This design was run with a modified .lib file in place of the original IHP SG13G2 PDK's. Gate delays, capacitances and power were changed (see the excerpt below), so these are not the results of the original IHP SG13G2. The PDK's .lef, .gds and wire RC files are unchanged.

--- src/rtl/adc_spi_scanner_pkg.sv ---
// Shared types and frame-geometry helpers for the MCP300x-style ADC scanner.
// The frame layout is START, SGL/DIFF, channel address, two null clocks, then the result.
package adc_pkg;

  typedef enum logic [1:0] {
    IDLE  = 2'd0,
    FRAME = 2'd1,
    GAP   = 2'd2
  } adc_state_e;

  localparam int PRE_BITS  = 2;
  localparam int NULL_BITS = 2;

  function automatic int cmd_bits(input int ch_addr_w);
    return PRE_BITS + ch_addr_w;
  endfunction

  function automatic int result_offset(input int ch_addr_w);
    return PRE_BITS + ch_addr_w + NULL_BITS;
  endfunction

  function automatic int frame_bits(input int ch_addr_w, input int res_bits);
    return result_offset(ch_addr_w) + res_bits;
  endfunction

  // Width of a counter that must hold 0..max_val, never narrower than one bit.
  function automatic int cnt_width(input int max_val);
    return (max_val > 1) ? $clog2(max_val + 1) : 1;
  endfunction

endpackage

--- src/rtl/adc_spi_scanner_if.sv ---
// ADC-side SPI pins; the scanner drives the master view, an ADC (or its model) the slave view.
interface adc_spi_scanner_if;

  logic sclkAdc;
  logic doutAdc;
  logic dinAdc;
  logic ncsAdc;

  modport master (
    output sclkAdc,
    output doutAdc,
    output ncsAdc,
    input  dinAdc
  );

  modport slave (
    input  sclkAdc,
    input  doutAdc,
    input  ncsAdc,
    output dinAdc
  );

endinterface

--- src/rtl/adc_spi_scanner_sclk_gen.sv ---
// Half-period tick generator: one tick every CLK_DIV cycles while enabled.
// Dropping the enable restarts the count so every frame starts phase-aligned.
module adc_sclk_gen #(
  parameter int CLK_DIV = 4
) (
  input  logic clk,
  input  logic reset,
  input  logic en_i,
  output logic tick_o
);

  localparam int CW = (CLK_DIV > 1) ? $clog2(CLK_DIV) : 1;
  localparam logic [CW-1:0] LAST = CW'(CLK_DIV - 1);

  logic [CW-1:0] cnt_q;
  logic [CW-1:0] cnt_d;

  // next count: hold at zero while disabled, wrap at the end of a half period
  always_comb begin
    cnt_d = '0;
    if (!en_i) begin
      cnt_d = '0;
    end else if (cnt_q == LAST) begin
      cnt_d = '0;
    end else begin
      cnt_d = cnt_q + CW'(1);
    end
  end

  // count register
  always_ff @(posedge clk) begin
    if (!reset) begin
      cnt_q <= '0;
    end else begin
      cnt_q <= cnt_d;
    end
  end

  assign tick_o = en_i && (cnt_q == LAST);

endmodule

--- src/rtl/adc_spi_scanner.sv ---
// SPI master for multi-channel SAR ADCs: single conversions on request or round-robin scanning.
// Each result leaves with its channel tag and a one-cycle valid strobe.
module adc_spi_scanner
  import adc_pkg::*;
#(
  parameter int CHANNELS  = 4,
  parameter int CH_ADDR_W = 3,
  parameter int RES_BITS  = 10,
  parameter int CLK_DIV   = 4,
  parameter int CS_IDLE   = 8,
  parameter int DIFF      = 0
) (
  input  logic                 clk,
  input  logic                 reset,
  input  logic                 start,
  input  logic                 scan,
  input  logic [CH_ADDR_W-1:0] chan_sel,
  adc_spi_scanner_if.master    spi,
  output logic [RES_BITS-1:0]  sample,
  output logic [CH_ADDR_W-1:0] sample_ch,
  output logic                 valid,
  output logic                 busy
);

  localparam int N     = frame_bits(CH_ADDR_W, RES_BITS);
  localparam int CMD_W = cmd_bits(CH_ADDR_W);
  localparam int BIT_W = cnt_width(N - 1);
  localparam int GAP_W = cnt_width(CS_IDLE - 1);

  localparam logic [BIT_W-1:0]     LAST_BIT = BIT_W'(N - 1);
  localparam logic [GAP_W-1:0]     LAST_GAP = GAP_W'(CS_IDLE - 1);
  localparam logic [CH_ADDR_W:0]   CH_LIMIT = (CH_ADDR_W + 1)'(CHANNELS);
  localparam logic [CH_ADDR_W-1:0] LAST_CH  = CH_ADDR_W'(CHANNELS - 1);
  localparam logic                 SGL_BIT  = (DIFF == 0) ? 1'b1 : 1'b0;

  adc_state_e           state_q;
  logic                 sclk_q;
  logic                 dout_q;
  logic                 ncs_q;
  logic [CMD_W-1:0]     cmd_q;
  logic [RES_BITS-1:0]  res_q;
  logic [BIT_W-1:0]     bit_q;
  logic [GAP_W-1:0]     gap_q;
  logic [CH_ADDR_W-1:0] ptr_q;
  logic [CH_ADDR_W-1:0] cur_ch_q;
  logic                 cur_scan_q;
  logic [RES_BITS-1:0]  sample_q;
  logic [CH_ADDR_W-1:0] sample_ch_q;
  logic                 valid_q;
  logic                 busy_q;

  logic                 req_go_d;
  logic                 req_scan_d;
  logic [CH_ADDR_W-1:0] req_ch_d;
  logic [CMD_W-1:0]     cmd_word_d;
  logic                 launch_d;
  logic                 tick;

  adc_sclk_gen #(
    .CLK_DIV (CLK_DIV)
  ) u_sclk_gen (
    .clk    (clk),
    .reset  (reset),
    .en_i   (state_q == FRAME),
    .tick_o (tick)
  );

  // request arbitration: scanning wins, out-of-range single requests are dropped;
  // the last gap cycle accepts requests too so back-to-back scan frames keep CS_IDLE exact
  always_comb begin
    req_go_d   = 1'b0;
    req_scan_d = 1'b0;
    req_ch_d   = ptr_q;
    if (scan) begin
      req_go_d   = 1'b1;
      req_scan_d = 1'b1;
      req_ch_d   = ptr_q;
    end else if (start && ({1'b0, chan_sel} < CH_LIMIT)) begin
      req_go_d = 1'b1;
      req_ch_d = chan_sel;
    end else begin
      req_go_d = 1'b0;
    end
    cmd_word_d = {1'b1, SGL_BIT, req_ch_d};
    launch_d   = req_go_d && ((state_q == IDLE) || ((state_q == GAP) && (gap_q == LAST_GAP)));
  end

  // frame sequencer; every pin and result output is driven from here
  always_ff @(posedge clk) begin
    if (!reset) begin
      state_q     <= IDLE;
      sclk_q      <= 1'b0;
      dout_q      <= 1'b0;
      ncs_q       <= 1'b1;
      cmd_q       <= '0;
      res_q       <= '0;
      bit_q       <= '0;
      gap_q       <= '0;
      ptr_q       <= '0;
      cur_ch_q    <= '0;
      cur_scan_q  <= 1'b0;
      sample_q    <= '0;
      sample_ch_q <= '0;
      valid_q     <= 1'b0;
      busy_q      <= 1'b0;
    end else begin
      valid_q <= 1'b0;
      if (launch_d) begin
        state_q    <= FRAME;
        ncs_q      <= 1'b0;
        busy_q     <= 1'b1;
        sclk_q     <= 1'b0;
        dout_q     <= cmd_word_d[CMD_W-1];
        cmd_q      <= cmd_word_d;
        bit_q      <= '0;
        gap_q      <= '0;
        cur_ch_q   <= req_ch_d;
        cur_scan_q <= req_scan_d;
      end else begin
        case (state_q)
          IDLE: begin
            busy_q <= 1'b0;
            ncs_q  <= 1'b1;
            sclk_q <= 1'b0;
            dout_q <= 1'b0;
          end
          FRAME: begin
            if (tick) begin
              if (!sclk_q) begin
                // only the final RES_BITS shifts survive, so command-phase bits fall out
                sclk_q <= 1'b1;
                res_q  <= {res_q[RES_BITS-2:0], spi.dinAdc};
              end else begin
                sclk_q <= 1'b0;
                cmd_q  <= cmd_q << 1;
                dout_q <= cmd_q[CMD_W-2];
                bit_q  <= bit_q + BIT_W'(1);
                if (bit_q == LAST_BIT) begin
                  state_q     <= GAP;
                  ncs_q       <= 1'b1;
                  dout_q      <= 1'b0;
                  valid_q     <= 1'b1;
                  sample_q    <= res_q;
                  sample_ch_q <= cur_ch_q;
                  gap_q       <= '0;
                  if (cur_scan_q) begin
                    ptr_q <= (ptr_q == LAST_CH) ? '0 : ptr_q + CH_ADDR_W'(1);
                  end
                end
              end
            end
          end
          GAP: begin
            if (gap_q == LAST_GAP) begin
              state_q <= IDLE;
              busy_q  <= 1'b0;
            end else begin
              gap_q <= gap_q + GAP_W'(1);
            end
          end
          default: begin
            state_q <= IDLE;
            ncs_q   <= 1'b1;
            sclk_q  <= 1'b0;
            dout_q  <= 1'b0;
            busy_q  <= 1'b0;
          end
        endcase
      end
    end
  end

  assign spi.sclkAdc = sclk_q;
  assign spi.doutAdc = dout_q;
  assign spi.ncsAdc  = ncs_q;
  assign sample      = sample_q;
  assign sample_ch   = sample_ch_q;
  assign valid       = valid_q;
  assign busy        = busy_q;

endmodule

--- src/flat_wrapper.sv ---
// flat-port wrapper written by rule: the top's interface ports become plain ports
module adc_spi_scanner_flat import adc_pkg::*;
#(
  parameter int CHANNELS  = 4,
  parameter int CH_ADDR_W = 3,
  parameter int RES_BITS  = 10,
  parameter int CLK_DIV   = 4,
  parameter int CS_IDLE   = 8,
  parameter int DIFF      = 0
)
  (clk, reset, start, scan, chan_sel, sample, sample_ch, valid, busy, spi_sclkAdc, spi_doutAdc, spi_ncsAdc, spi_dinAdc);
  adc_spi_scanner_if spi_i ();
  input  logic clk;
  input  logic reset;
  input  logic start;
  input  logic scan;
  input  logic [CH_ADDR_W-1:0] chan_sel;
  output logic [RES_BITS-1:0] sample;
  output logic [CH_ADDR_W-1:0] sample_ch;
  output logic valid;
  output logic busy;
  output wire logic [$bits(spi_i.sclkAdc)-1:0] spi_sclkAdc;
  output wire logic [$bits(spi_i.doutAdc)-1:0] spi_doutAdc;
  output wire logic [$bits(spi_i.ncsAdc)-1:0] spi_ncsAdc;
  input wire logic [$bits(spi_i.dinAdc)-1:0] spi_dinAdc;
  assign spi_sclkAdc = spi_i.sclkAdc;
  assign spi_doutAdc = spi_i.doutAdc;
  assign spi_ncsAdc = spi_i.ncsAdc;
  assign spi_i.dinAdc = spi_dinAdc;
  adc_spi_scanner #(.CHANNELS(CHANNELS), .CH_ADDR_W(CH_ADDR_W), .RES_BITS(RES_BITS), .CLK_DIV(CLK_DIV), .CS_IDLE(CS_IDLE), .DIFF(DIFF)) u_core (.clk(clk), .reset(reset), .start(start), .scan(scan), .chan_sel(chan_sel), .spi(spi_i), .sample(sample), .sample_ch(sample_ch), .valid(valid), .busy(busy));
endmodule
--- config.mk ---
export PLATFORM = ihp-sg13g2
export DESIGN_NAME = adc_spi_scanner_flat
export DESIGN_NICKNAME = d
export VERILOG_FILES = /design/src/rtl/adc_spi_scanner_pkg.sv /design/src/rtl/adc_spi_scanner_if.sv /design/src/rtl/adc_spi_scanner_sclk_gen.sv /design/src/rtl/adc_spi_scanner.sv /design/src/flat_wrapper.sv
export SDC_FILE = /design/constraint.sdc
export NUM_CORES = 1
export LEC_CHECK = 0
export BUFFER_PORTS_ARGS = -buffer_cell sg13g2_buf_4
export CORE_MARGIN = 30
export CORE_UTILIZATION = 51
export CTS_BUF_LIST = sg13g2_buf_4 sg13g2_buf_8 sg13g2_buf_16
export CTS_CLUSTER_DIAMETER = 80
export DETAILED_ROUTE_END_ITERATION = 10
export GPL_TIMING_DRIVEN = 0
export LIB_FILES = /design/modified/sg13g2_stdcell_typ_1p20V_25C.lib
export PLACE_DENSITY = 0.7
export SLEW_MARGIN = 20
export SYNTH_ARGS = -nofsm -noshare
export SYNTH_HDL_FRONTEND = slang
export SYNTH_SLANG_ARGS = --single-unit
--- constraint.sdc ---
create_clock -name clk -period 2.5 [get_ports clk]
set_clock_uncertainty 0.2 [all_clocks]
set_input_delay 0.375 -clock clk [delete_from_list [all_inputs] [get_ports clk]]
set_output_delay 0.375 -clock clk [all_outputs]
set_load 0.05 [all_outputs]
--- ihp-sg13g2_excerpts/config.mk ---
# From ihp-sg13g2/config.mk (excerpt)
# The design's config.mk overrides what is set with ?=.
export DONT_USE_CELLS += \
sg13g2_lgcp_1 \
sg13g2_sighold \
sg13g2_slgcp_1 \
sg13g2_dfrbp_2
export MIN_ROUTING_LAYER    ?= Metal2
export MAX_ROUTING_LAYER    ?= Metal5
--- ihp-sg13g2_excerpts/tech.lef ---
# From ihp-sg13g2/lef/sg13g2_tech.lef (excerpt)
LAYER Metal2
  TYPE ROUTING ;
  DIRECTION VERTICAL ;
  PITCH 0.48 ;
  WIDTH 0.20 ;
END Metal2
LAYER Metal3
  TYPE ROUTING ;
  DIRECTION HORIZONTAL ;
  PITCH 0.42 ;
  WIDTH 0.20 ;
END Metal3
LAYER Metal4
  TYPE ROUTING ;
  DIRECTION VERTICAL ;
  PITCH 0.48 ;
  WIDTH 0.20 ;
END Metal4
LAYER Metal5
  TYPE ROUTING ;
  DIRECTION HORIZONTAL ;
  PITCH 0.42 ;
  WIDTH 0.20 ;
END Metal5
# From ihp-sg13g2/lef/sg13g2_stdcell.lef (excerpt)
SITE CoreSite
  CLASS CORE ;
  SIZE 0.48 BY 3.78 ;
END CoreSite
--- ihp-sg13g2_excerpts/setRC.tcl ---
# From ihp-sg13g2/setRC.tcl (excerpt)
# kohm/um and pF/um, for estimates until the routed wires are extracted.
set_layer_rc -layer Metal2 -resistance 2.53519E-03 -capacitance 1.69121E-04
set_layer_rc -layer Metal3 -resistance 1.54329E-03 -capacitance 1.82832E-04
set_layer_rc -layer Metal4 -resistance 6.31424E-04 -capacitance 1.66454E-04
set_layer_rc -layer Metal5 -resistance 6.84051E-04 -capacitance 8.57431E-05
set_wire_rc -signal -resistance 2.07259E-03 -capacitance 1.73072E-04
set_wire_rc -clock -resistance 2.48603E-03 -capacitance 1.44812E-04
--- ihp-sg13g2_excerpts/modified/cells.lib ---
/* modified .lib: these are not the original PDK's values */
/* Excerpt of the modified library that the flow read. It holds, for a selection of cell families,
   the type with the most total area after synthesis. It also covers part of the worst setup path
   after synthesis. Some of that path's arcs have their delay table, with only the index points near
   the path's slews and loads. Where several tables fit an arc's edges, the slowest sets its delay;
   tables that set no delay on this path are left out. The other tables are samples, cut to their
   first index points. Other cells, attributes and tables are omitted. */
/* /design/modified/sg13g2_stdcell_typ_1p20V_25C.lib (modified) */
library (sg13g2_stdcell_typ_1p20V_25C) {
  delay_model : table_lookup;
  capacitive_load_unit (1,pf);
  leakage_power_unit : "1pW";
  time_unit : "1ns";
  voltage_unit : "1V";
  input_threshold_pct_fall : 50;
  input_threshold_pct_rise : 50;
  nom_voltage : 1.2;
  output_threshold_pct_fall : 50;
  output_threshold_pct_rise : 50;
  slew_lower_threshold_pct_fall : 20;
  slew_lower_threshold_pct_rise : 20;
  slew_upper_threshold_pct_fall : 80;
  slew_upper_threshold_pct_rise : 80;
  power_lut_template (POWER_7x7ds1) {
    variable_1 : input_transition_time;
    variable_2 : total_output_net_capacitance;
  }
  lu_table_template (TIMING_DELAY_7x7ds1) {
    variable_1 : input_net_transition;
    variable_2 : total_output_net_capacitance;
  }
  power_lut_template (passive_POWER_7x1ds1) {
    variable_1 : input_transition_time;
  }
  cell (sg13g2_a21oi_1) {
    area : 9.072;
    cell_leakage_power : 196.9;
    pin (Y) {
      direction : "output";
      function : "!((A1*A2)+B1)";
      max_capacitance : 0.3;
      internal_power () {
        related_pin : "B1";
        rise_power (POWER_7x7ds1) {
          index_1 ("0.0186, 0.0966");
          index_2 ("0.001, 0.0234");
          values ( \
            "0.00357174, 0.00428438", \
            "0.00347707, 0.00388802" \
          );
        }
      }
    }
    pin (A1) {
      direction : "input";
      capacitance : 0.00241114;
      rise_capacitance : 0.00238874;
      fall_capacitance : 0.00243354;
    }
    pin (A2) {
      direction : "input";
      capacitance : 0.00243959;
      rise_capacitance : 0.00247666;
      fall_capacitance : 0.00240253;
    }
    pin (B1) {
      direction : "input";
      capacitance : 0.00230263;
      rise_capacitance : 0.00235904;
      fall_capacitance : 0.00224623;
    }
  }
  cell (sg13g2_a221oi_1) {
    area : 14.5152;
    pin (Y) {
      direction : "output";
      function : "!((A1*A2)+(B1*B2)+C1)";
      max_capacitance : 0.3;
      timing () {
        related_pin : "B2";
        timing_sense : negative_unate;
        timing_type : combinational;
        when : "(A1 * !A2 * B1 * !C1)";
        cell_rise (TIMING_DELAY_7x7ds1) {
          index_1 ("0.0186, 0.0966");
          index_2 ("0.001, 0.0234");
          values ( \
            "0.133097, 0.380556", \
            "0.168971, 0.418612" \
          );
        }
      }
    }
    pin (A1) {
      direction : "input";
      capacitance : 0.00237324;
      rise_capacitance : 0.002353;
      fall_capacitance : 0.00239348;
    }
    pin (A2) {
      direction : "input";
      capacitance : 0.00240198;
      rise_capacitance : 0.00244061;
      fall_capacitance : 0.00236335;
    }
    pin (B1) {
      direction : "input";
      capacitance : 0.00233962;
      rise_capacitance : 0.00233297;
      fall_capacitance : 0.00234628;
    }
    pin (B2) {
      direction : "input";
      capacitance : 0.00241647;
      rise_capacitance : 0.0024682;
      fall_capacitance : 0.00236475;
    }
    pin (C1) {
      direction : "input";
      capacitance : 0.00228472;
      rise_capacitance : 0.0023467;
      fall_capacitance : 0.00222274;
    }
  }
  cell (sg13g2_and3_1) {
    area : 12.7008;
    cell_leakage_power : 181.861;
    pin (X) {
      direction : "output";
      function : "(A*B*C)";
      max_capacitance : 0.3;
      timing () {
        related_pin : "A";
        timing_sense : positive_unate;
        timing_type : combinational;
        cell_rise (TIMING_DELAY_7x7ds1) {
          index_1 ("0.3294, 0.6408, 1.263");
          index_2 ("0.001, 0.0234, 0.039");
          values ( \
            "0.233775, 0.338534, 0.39664", \
            "0.296108, 0.410656, 0.468907", \
            "0.380379, 0.513313, 0.572842" \
          );
        }
      }
    }
    pin (A) {
      direction : "input";
      capacitance : 0.00233286;
      rise_capacitance : 0.00232631;
      fall_capacitance : 0.0023394;
    }
    pin (B) {
      direction : "input";
      capacitance : 0.00231326;
      rise_capacitance : 0.00235201;
      fall_capacitance : 0.00227451;
    }
    pin (C) {
      direction : "input";
      capacitance : 0.00232068;
      rise_capacitance : 0.00237048;
      fall_capacitance : 0.00227088;
    }
  }
  cell (sg13g2_buf_2) {
    area : 9.072;
    pin (X) {
      direction : "output";
      function : "A";
      max_capacitance : 0.6;
      timing () {
        related_pin : "A";
        timing_sense : positive_unate;
        timing_type : combinational;
        cell_rise (TIMING_DELAY_7x7ds1) {
          index_1 ("0.0186, 0.0966");
          index_2 ("0.001, 0.0468, 0.078");
          values ( \
            "0.0678426, 0.152704, 0.20566", \
            "0.113145, 0.199315, 0.252212" \
          );
        }
      }
    }
    pin (A) {
      direction : "input";
      capacitance : 0.00235733;
      rise_capacitance : 0.0023967;
      fall_capacitance : 0.00231797;
    }
  }
  cell (sg13g2_buf_8) {
    area : 23.5872;
    cell_leakage_power : 1454.65;
    pin (X) {
      direction : "output";
      function : "A";
      max_capacitance : 2.4;
    }
    pin (A) {
      direction : "input";
      capacitance : 0.0077092;
      rise_capacitance : 0.00783797;
      fall_capacitance : 0.00758045;
    }
  }
  cell (sg13g2_dfrbpq_1) {
    area : 48.9888;
    cell_leakage_power : 1112.92;
    pin (Q) {
      direction : "output";
      function : "IQ";
      max_capacitance : 0.3;
      timing () {
        related_pin : "CLK";
        timing_sense : non_unate;
        timing_type : rising_edge;
        cell_rise (TIMING_DELAY_7x7ds1) {
          index_1 ("0.0186, 0.0966, 0.174");
          index_2 ("0.039, 0.0648");
          values ( \
            "0.418498, 0.532052", \
            "0.478952, 0.591941", \
            "0.5193, 0.632272" \
          );
        }
      }
    }
    pin (CLK) {
      direction : "input";
      capacitance : 0.00304665;
      rise_capacitance : 0.00326629;
      fall_capacitance : 0.0027904;
      internal_power () {
        rise_power (passive_POWER_7x1ds1) {
          index_1 ("0.0186, 0.0966, 0.174");
          values ( \
            "0.0151341, 0.0146049, 0.0146411" \
          );
        }
      }
    }
    pin (D) {
      direction : "input";
      capacitance : 0.00156158;
      rise_capacitance : 0.00155048;
      fall_capacitance : 0.00157269;
    }
    pin (RESET_B) {
      direction : "input";
      capacitance : 0.00559533;
      rise_capacitance : 0.00560625;
      fall_capacitance : 0.00558622;
    }
    ff (IQ,IQN) {
      clear : "RESET_B'";
      clocked_on : "CLK";
      next_state : "D";
    }
  }
  cell (sg13g2_inv_1) {
    area : 5.4432;
    cell_leakage_power : 112.776;
    pin (Y) {
      direction : "output";
      function : "!(A)";
      max_capacitance : 0.3;
      timing () {
        related_pin : "A";
        timing_sense : negative_unate;
        timing_type : combinational;
        cell_rise (TIMING_DELAY_7x7ds1) {
          index_1 ("0.0186, 0.0966");
          index_2 ("0.001, 0.0234");
          values ( \
            "0.0341374, 0.140929", \
            "0.0661234, 0.211449" \
          );
        }
      }
    }
    pin (A) {
      direction : "input";
      capacitance : 0.00252336;
      rise_capacitance : 0.0025689;
      fall_capacitance : 0.00247782;
    }
  }
  cell (sg13g2_mux2_1) {
    area : 18.144;
    cell_leakage_power : 593.677;
    pin (X) {
      direction : "output";
      function : "(!S*A0)+(S*A1)";
      max_capacitance : 0.3;
      timing () {
        related_pin : "A0";
        timing_sense : positive_unate;
        timing_type : combinational;
        cell_rise (TIMING_DELAY_7x7ds1) {
          index_1 ("0.0186, 0.0966, 0.174");
          index_2 ("0.001, 0.0234");
          values ( \
            "0.132974, 0.251837", \
            "0.192748, 0.312171", \
            "0.233424, 0.35435" \
          );
        }
      }
    }
    pin (A0) {
      direction : "input";
      capacitance : 0.00236347;
      rise_capacitance : 0.00239956;
      fall_capacitance : 0.00232737;
    }
    pin (A1) {
      direction : "input";
      capacitance : 0.00245192;
      rise_capacitance : 0.00248787;
      fall_capacitance : 0.00241597;
    }
    pin (S) {
      direction : "input";
      capacitance : 0.00429276;
      rise_capacitance : 0.0043321;
      fall_capacitance : 0.00425343;
    }
  }
  cell (sg13g2_nand2_1) {
    area : 7.2576;
    cell_leakage_power : 125.931;
    pin (Y) {
      direction : "output";
      function : "!(A*B)";
      max_capacitance : 0.3;
      internal_power () {
        related_pin : "B";
        rise_power (POWER_7x7ds1) {
          index_1 ("0.0186, 0.0966");
          index_2 ("0.001, 0.0234");
          values ( \
            "0.00241687, 0.00259967", \
            "0.00222786, 0.00243101" \
          );
        }
      }
    }
    pin (A) {
      direction : "input";
      capacitance : 0.00213559;
      rise_capacitance : 0.00216645;
      fall_capacitance : 0.00210472;
    }
    pin (B) {
      direction : "input";
      capacitance : 0.00220381;
      rise_capacitance : 0.00229106;
      fall_capacitance : 0.00211655;
    }
  }
  cell (sg13g2_nand4_1) {
    area : 10.8864;
    pin (Y) {
      direction : "output";
      function : "!(A*B*C*D)";
      max_capacitance : 0.3;
      timing () {
        related_pin : "D";
        timing_sense : negative_unate;
        timing_type : combinational;
        cell_fall (TIMING_DELAY_7x7ds1) {
          index_1 ("0.0186, 0.0966");
          index_2 ("0.001, 0.0234");
          values ( \
            "0.0895928, 0.281761", \
            "0.117498, 0.313184" \
          );
        }
      }
    }
    pin (A) {
      direction : "input";
      capacitance : 0.00212456;
      rise_capacitance : 0.00214783;
      fall_capacitance : 0.00210129;
    }
    pin (B) {
      direction : "input";
      capacitance : 0.00222765;
      rise_capacitance : 0.00229917;
      fall_capacitance : 0.00215613;
    }
    pin (C) {
      direction : "input";
      capacitance : 0.00224151;
      rise_capacitance : 0.00232243;
      fall_capacitance : 0.00216059;
    }
    pin (D) {
      direction : "input";
      capacitance : 0.00221951;
      rise_capacitance : 0.00230974;
      fall_capacitance : 0.00212929;
    }
  }
  cell (sg13g2_nor2_1) {
    area : 7.2576;
    cell_leakage_power : 124.385;
    pin (Y) {
      direction : "output";
      function : "!(A+B)";
      max_capacitance : 0.3;
    }
    pin (A) {
      direction : "input";
      capacitance : 0.00288865;
      rise_capacitance : 0.00286157;
      fall_capacitance : 0.00291572;
    }
    pin (B) {
      direction : "input";
      capacitance : 0.00277311;
      rise_capacitance : 0.00284313;
      fall_capacitance : 0.00270307;
    }
  }
  cell (sg13g2_nor3_1) {
    area : 9.072;
    pin (Y) {
      direction : "output";
      function : "!(A+B+C)";
      max_capacitance : 0.3;
      timing () {
        related_pin : "B";
        timing_sense : negative_unate;
        timing_type : combinational;
        cell_fall (TIMING_DELAY_7x7ds1) {
          index_1 ("0.0966, 0.174, 0.3294");
          index_2 ("0.001, 0.0234");
          values ( \
            "0.0816295, 0.18142", \
            "0.104937, 0.233296", \
            "0.135938, 0.311433" \
          );
        }
      }
    }
    pin (A) {
      direction : "input";
      capacitance : 0.00286043;
      rise_capacitance : 0.00282162;
      fall_capacitance : 0.00289923;
    }
    pin (B) {
      direction : "input";
      capacitance : 0.00287115;
      rise_capacitance : 0.00286202;
      fall_capacitance : 0.00288029;
    }
    pin (C) {
      direction : "input";
      capacitance : 0.00275382;
      rise_capacitance : 0.00282737;
      fall_capacitance : 0.00268027;
    }
  }
  cell (sg13g2_o21ai_1) {
    area : 9.072;
    cell_leakage_power : 195.026;
    pin (Y) {
      direction : "output";
      function : "!((A1+A2)*B1)";
      max_capacitance : 0.3;
      timing () {
        related_pin : "A1";
        timing_sense : negative_unate;
        timing_type : combinational;
        cell_rise (TIMING_DELAY_7x7ds1) {
          index_1 ("0.0186, 0.0966");
          index_2 ("0.001, 0.0234, 0.039");
          values ( \
            "0.0775361, 0.259407, 0.383941", \
            "0.110604, 0.296997, 0.42186" \
          );
        }
      }
    }
    pin (A1) {
      direction : "input";
      capacitance : 0.00333783;
      rise_capacitance : 0.00342954;
      fall_capacitance : 0.00324613;
    }
    pin (A2) {
      direction : "input";
      capacitance : 0.00330719;
      rise_capacitance : 0.00349226;
      fall_capacitance : 0.00312212;
    }
    pin (B1) {
      direction : "input";
      capacitance : 0.00317753;
      rise_capacitance : 0.00326662;
      fall_capacitance : 0.00308844;
    }
  }
  cell (sg13g2_or3_1) {
    area : 12.7008;
    cell_leakage_power : 257.258;
    pin (X) {
      direction : "output";
      function : "(A+B+C)";
      max_capacitance : 0.3;
      timing () {
        related_pin : "A";
        timing_sense : positive_unate;
        timing_type : combinational;
        cell_rise (TIMING_DELAY_7x7ds1) {
          index_1 ("0.0186, 0.0966");
          index_2 ("0.001, 0.0234");
          values ( \
            "0.0897334, 0.183754", \
            "0.146564, 0.241133" \
          );
        }
      }
    }
    pin (A) {
      direction : "input";
      capacitance : 0.00223104;
      rise_capacitance : 0.00224014;
      fall_capacitance : 0.00222195;
    }
    pin (B) {
      direction : "input";
      capacitance : 0.00217376;
      rise_capacitance : 0.00220537;
      fall_capacitance : 0.00214216;
    }
    pin (C) {
      direction : "input";
      capacitance : 0.00206665;
      rise_capacitance : 0.00214948;
      fall_capacitance : 0.00198383;
    }
  }
  cell (sg13g2_tiehi) {
    area : 7.2576;
    cell_leakage_power : 81.2925;
    pin (L_HI) {
      direction : "output";
      function : "1";
    }
  }
  cell (sg13g2_xor2_1) {
    area : 14.5152;
    cell_leakage_power : 377.027;
    pin (X) {
      direction : "output";
      function : "(A^B)";
      max_capacitance : 0.3;
      timing () {
        related_pin : "A";
        timing_sense : non_unate;
        timing_type : combinational;
        cell_rise (TIMING_DELAY_7x7ds1) {
          index_1 ("0.0186, 0.0966, 0.174");
          index_2 ("0.001, 0.0234");
          values ( \
            "0.0634243, 0.20592", \
            "0.0943268, 0.241668", \
            "0.113238, 0.27176" \
          );
        }
      }
    }
    pin (A) {
      direction : "input";
      capacitance : 0.00476857;
      rise_capacitance : 0.00482533;
      fall_capacitance : 0.00471181;
    }
    pin (B) {
      direction : "input";
      capacitance : 0.00426256;
      rise_capacitance : 0.00432992;
      fall_capacitance : 0.00419519;
    }
  }
}
The following results are with the modified .lib, not the original.
; Use of the excerpt's cells after synthesis
[synth_cells_by_type]
columns = cell_type, n, total_area_um2
row1 = dfrbpq_1, 51, 2498.4
row2 = a21oi_1, 40, 362.9
row3 = nand2_1, 43, 312.1
row4 = nor2_1, 16, 116.1
row5 = o21ai_1, 8, 72.6
row6 = buf_8, 3, 70.8
row7 = a221oi_1, 4, 58.1
row8 = xor2_1, 4, 58.1
row9 = nand4_1, 5, 54.4
row10 = and3_1, 4, 50.8
row11 = inv_1, 9, 49.0
row12 = nor3_1, 5, 45.4
row13 = buf_2, 4, 36.3
row14 = mux2_1, 2, 36.3
row15 = or3_1, 1, 12.7
row16 = tiehi, 1, 7.3
row17 = other types (13), 47, 488.0
row18 = all cells, 247, 4329.1

; Slew, load and delay along the worst setup path after synthesis
; OpenSTA, ideal clock, no wires.
[synth_launch]
path_type = flip-flop to flip-flop
launch_clk_at_ns = 0.0000
[synth_arcs]
columns = cell_type, arc, edge_in_out, input_slew_ns, fanout, output_load_pF, arc_delay_ns, out_arrival_ns
row1 = dfrbpq_1, CLK -> Q, rise -> rise, 0.0000, 5, 0.0597, 0.4953, 0.4953
row2 = and3_1, A -> X, rise -> rise, 0.3927, 2, 0.0047, 0.2643, 0.7596
row3 = buf_2, A -> X, rise -> rise, 0.0652, 10, 0.0230, 0.1361, 0.8956
row4 = nand4_1, D -> Y, rise -> fall, 0.0714, 1, 0.0032, 0.1275, 1.0232
row5 = buf_4, A -> X, fall -> fall, 0.0950, 9, 0.0214, 0.1373, 1.1604
row6 = a221oi_1, B2 -> Y, fall -> rise, 0.0406, 1, 0.0029, 0.1638, 1.3243
row7 = nor3_1, B -> Y, rise -> fall, 0.1321, 1, 0.0016, 0.0952, 1.4195
[synth_path_end]
arrival_ns = 1.4195
required_time_ns = 2.0924
path_slack_ns = 0.6729

The following results are with the modified .lib, not the original.
==> impl.org <==
** Clock network
- Cts repair resizes :: 0
- Counting every sink on the clock net gives 51.
- Counting along the longest clock path gives a buffer depth of 2.
- The root buffer cell chosen for the clock tree is buf_4.
- Post-CTS Setup Repair Bufs :: 0
- Level count of the clock H-tree :: 3
- TritonCTS clock tree :: built
- Clock tree synthesis inserted a total of 9 buffers.
- Later-pin clock latency in the skew report :: between 200 and 300 ps
- Post-CTS clock slew at the launch and capture registers of the worst setup and hold paths :: 60 ps
- After clock tree synthesis, the flow added hold-fix buffers numbering 0.

** Detailed routing
- For this block, the initial DRC count from the detailed router was 97.
- Number of nets with antenna violations after detailed routing :: 0
- The routed layout has 1873 vias.
- Drt total wl :: 7810 um
- First-pass detailed-route iteration total :: 4
- Wire length per cell after detailed routing :: between 20 and 25 um
- Vias per Instance :: between 5 and 6
- After detailed routing, the number of remaining DRC violations is 0.

** Floorplan
- In this run the core area contains 24 standard-cell rows.
- Top-level I/O count :: 26
- The region available for standard cell placement spans slightly above 0.008 mm2.
- During tapcell insertion the tool placed 0 well taps.
- The floorplan step set the die height to ~150 um.
- The die is between 150 and 200 um wide.
- For this configuration, the core starts out at a cell density of 52.1%.
- The die covers 0.0231 mm2.

** Logic synthesis
- Summed over its instances, the top area cell type makes up 57.7% of the synthesized netlist area.
- Largest cells by area after synthesis :: dfrbpq_1 58%, a21oi_1 8.4%, nand2_1 7.2%
- Summing the sequential cell areas from Yosys gives 57.7% of the chip area.
- Synthesized instance count :: 247
- Counting flops and latches in the post-synthesis netlist gives a little over 50.
- Netlist cell types :: 29
- Top FF cell, synth :: dfrbpq_1
- In this run the mean area of a mapped cell was between 15 and 20 um2.
- Post-synth design cell area :: 0.00433 mm2
- For this run, the number of Yosys warnings is 1.
- Largest area contributor in the netlist :: dfrbpq_1

** STA
- In the post-route analysis, the smallest setup slack over all paths is approximately 220 ps.
- The total count of hold-check failures in the final report came to 0.
- Hold_ws :: 96.3 ps
- Final critical-path required period :: 2280 ps
- Period utilisation layout :: 91.0%
- RSZ-0062 raised after global routing :: no
- The final count of pins violating max slew is 0.
- Fmax :: 0.439 GHz
- The max-fanout violation count came to 0.
- In this run the tightest slew margin relative to its limit is 87.3%.
- Accumulated negative setup slack :: 0 ps
- Setup violations remaining at the end of the flow were counted as 0.
- Tightest Pin Transition :: 320 ps

** Critical path
- Crit path launch :: u_core.u_sclk_gen.cnt_q[0]
- Crit end category :: register
- Worst reg2reg setup slack :: between 200 and 250 ps
- STA puts the critical path data arrival time at around 2200 ps.
- The worst register-to-register path begins at u_core.u_sclk_gen.cnt_q[0].
- STA classifies the critical path startpoint as a register.
- Reg2Reg Depth :: 10
- The worst setup path is of the reg2reg kind.
- Data required time of the worst path :: 2390 ps
- Maximum fanout encountered on the critical timing path :: 8
- R2R Path End :: u_core.sample_ch[0]
- Timing endpoint of the critical path :: u_core.sample_ch[0]

** GRT
- Grt ovf :: 0
- Global-route wire length before repair :: around 12000 um
- Pin count of the biggest net entering global routing :: 9
- The initial antenna violation count came to 0.
- The via count of the first global-routing pass was 1958.
- Total global-route track usage :: about 4.8%

** Cells and area
- Non-filler cells in the finished layout :: 350
- The final layout contains 355 nets.
- Count of antenna diodes in the layout :: 0
- The post-route netlist has 14.6% of its cells at a drive strength greater than 1.
- The area growth from synthesis to layout is 23.8%.

** Place
- Dpl hpwl :: slightly above 6000 um
- Setup Slack @ Placement :: 229 ps
- The count of buffers added on input and output ports is 25.
- Number of placed instances, taps included :: 336
- Global placement routability congestion :: 0.497

** Power and ir drop
- Total Power Consumption :: 2.08 mW
- Dividing total power by cell area gives a power density of 389 mW/mm2.
- The worst-case IR drop observed on VDD is between 0.003 and 0.004 V.
- Pleak :: 330 nW

** Flow run
- The tool flagged a number of max-cap violations equal to 0.

** Worst hold path
- In this run the worst hold path is classified as in2reg.

** Status
- Run status :: finished, final reports clean
-- layout make-up --
cell class	count	area [um2]
Timing Repair Buffer	39	464
Sequential cell	51	2500
Tie cell	51	370
Clock buffer	14	203
Inverter	9	49.0
Fill cell	439	2960
Buffer	14	172
Multi-Input combinational cell	172	1600
-- metrics by stage --
stage / area, um2 / util (%)
6_report: 5360 / 64.4
5_1_grt: 5360 / 64.4
4_1_cts: 5360 / 64.4
3_5_place_dp: 5160 / 62.0
3_3_place_gp: 5050 / 60.8
2_1_floorplan: 4690 / -
-- Yosys cell counts, types with 2 or more instances --
master    count
buf_1         5
inv_1         9
nor2b_2       2
mux2_1        2
buf_2         4
a21o_1        3
and3_1        4
nand3b_1      3
nand4_1       5
and2_1        3
a21oi_1      40
xor2_1        4
a221oi_1      4
nand2_1      43
nand2b_1     16
buf_8         3
nor2_1       16
nor3_1        5
xnor2_1       2
buf_4         2
dfrbpq_1     51
nand3_1       7
o21ai_1       8
-- worst max-delay path: stages, from the launching register on --
cell and delay (ps):
dfrbpq_1 370, and3_1 220, buf_2 120, buf_1 180
nand4_1 170, buf_4 140, buf_1 190, buf_4 160
buf_1 170, nand2_1 80, a21oi_1 90
-- logic make-up after synthesis --
| logic type | Yosys count | share of synthesized area (%) |
|---|---|---|
| flip-flops | 51 | 57.7 |
| buffers and inverters | 23 | 5.11 |
| AND/OR/NAND/NOR | 108 | 21.6 |
| XOR/XNOR | 6 | 2.01 |
| AO/OA/AOI/OAI | 56 | 12.5 |
| multiplexers | 2 | 0.838 |
| other | 1 | 0.168 |
-- power by group --
group	switching, mW	total (mW)	internal, mW
Clock	0.187	0.465	0.277
Combinational	0.0485	0.0931	0.0446
Sequential	0.00588	1.53	1.52
Total	0.242	2.08	1.84
-- cell usage in the layout (no fill, tap or decap) --
cell type	Yosys	layout
xor2_1	4	4
a22oi_1	1	1
nand2b_1	16	16
or3_1	1	1
nor4_2	1	1
dfrbpq_1	51	51
a21o_1	3	3
and4_1	1	1
and3_1	4	4
tiehi	1	51
a21oi_1	40	40
xnor2_1	2	2
nand3_1	7	7
buf_4	2	41
nor3_1	5	5
buf_1	5	19
nor2_1	16	16
nand4_1	5	5
nand2_1	43	43
nand3b_1	3	3
nor2b_1	1	1
buf_8	3	3
inv_1	9	9
and2_1	3	3
a221oi_1	4	4
o21ai_1	8	8
nor2b_2	2	2
buf_2	4	4
mux2_1	2	2
-- worst min path at each step --
| stage | from | endpoint | slack [ps] | cells past startpoint |
|---|---|---|---|---|
| 2_1_floorplan | u_core.res_q[9] | u_core.sample[9] | 200 | 2 |
| 3_3_place_gp | u_core.res_q[9] | u_core.sample[9] | 220 | 2 |
| 3_5_place_dp | u_core.res_q[9] | u_core.sample[9] | 230 | 2 |
| 4_1_cts | spi_dinAdc | u_core.res_q[0] | 90 | 3 |
| 5_1_grt | spi_dinAdc | u_core.res_q[0] | 80 | 3 |
| 6_report | spi_dinAdc | u_core.res_q[0] | 100 | 3 |
-- registers in the layout (all words and copies together) (netlist names) --
register / cells
u_core.bit_q: 5
u_core.spi.doutAdc: 1
u_core.cmd_q: 4
u_core.spi.ncsAdc: 1
u_core.state_q: 2
u_core.gap_q: 3
u_core.valid: 1
u_core.busy: 1
u_core.cur_scan_q: 1
u_core.ptr_q: 3
u_core.sample: 10
u_core.sample_ch: 3
u_core.res_q: 10
u_core.spi.sclkAdc: 1
u_core.cur_ch_q: 3
u_core.u_sclk_gen.cnt_q: 2
-- per-layer routing --
metal   vias to the layer above  routed length (um)  global-route usage (%)
Metal1                     1033                   -                       -
Metal2                      809                3990                    11.7
Metal3                       31                3650                    7.87
Metal4                        0                 168                       0
Metal5                        -                   0                       0
(Power assumes the default switching activity.)
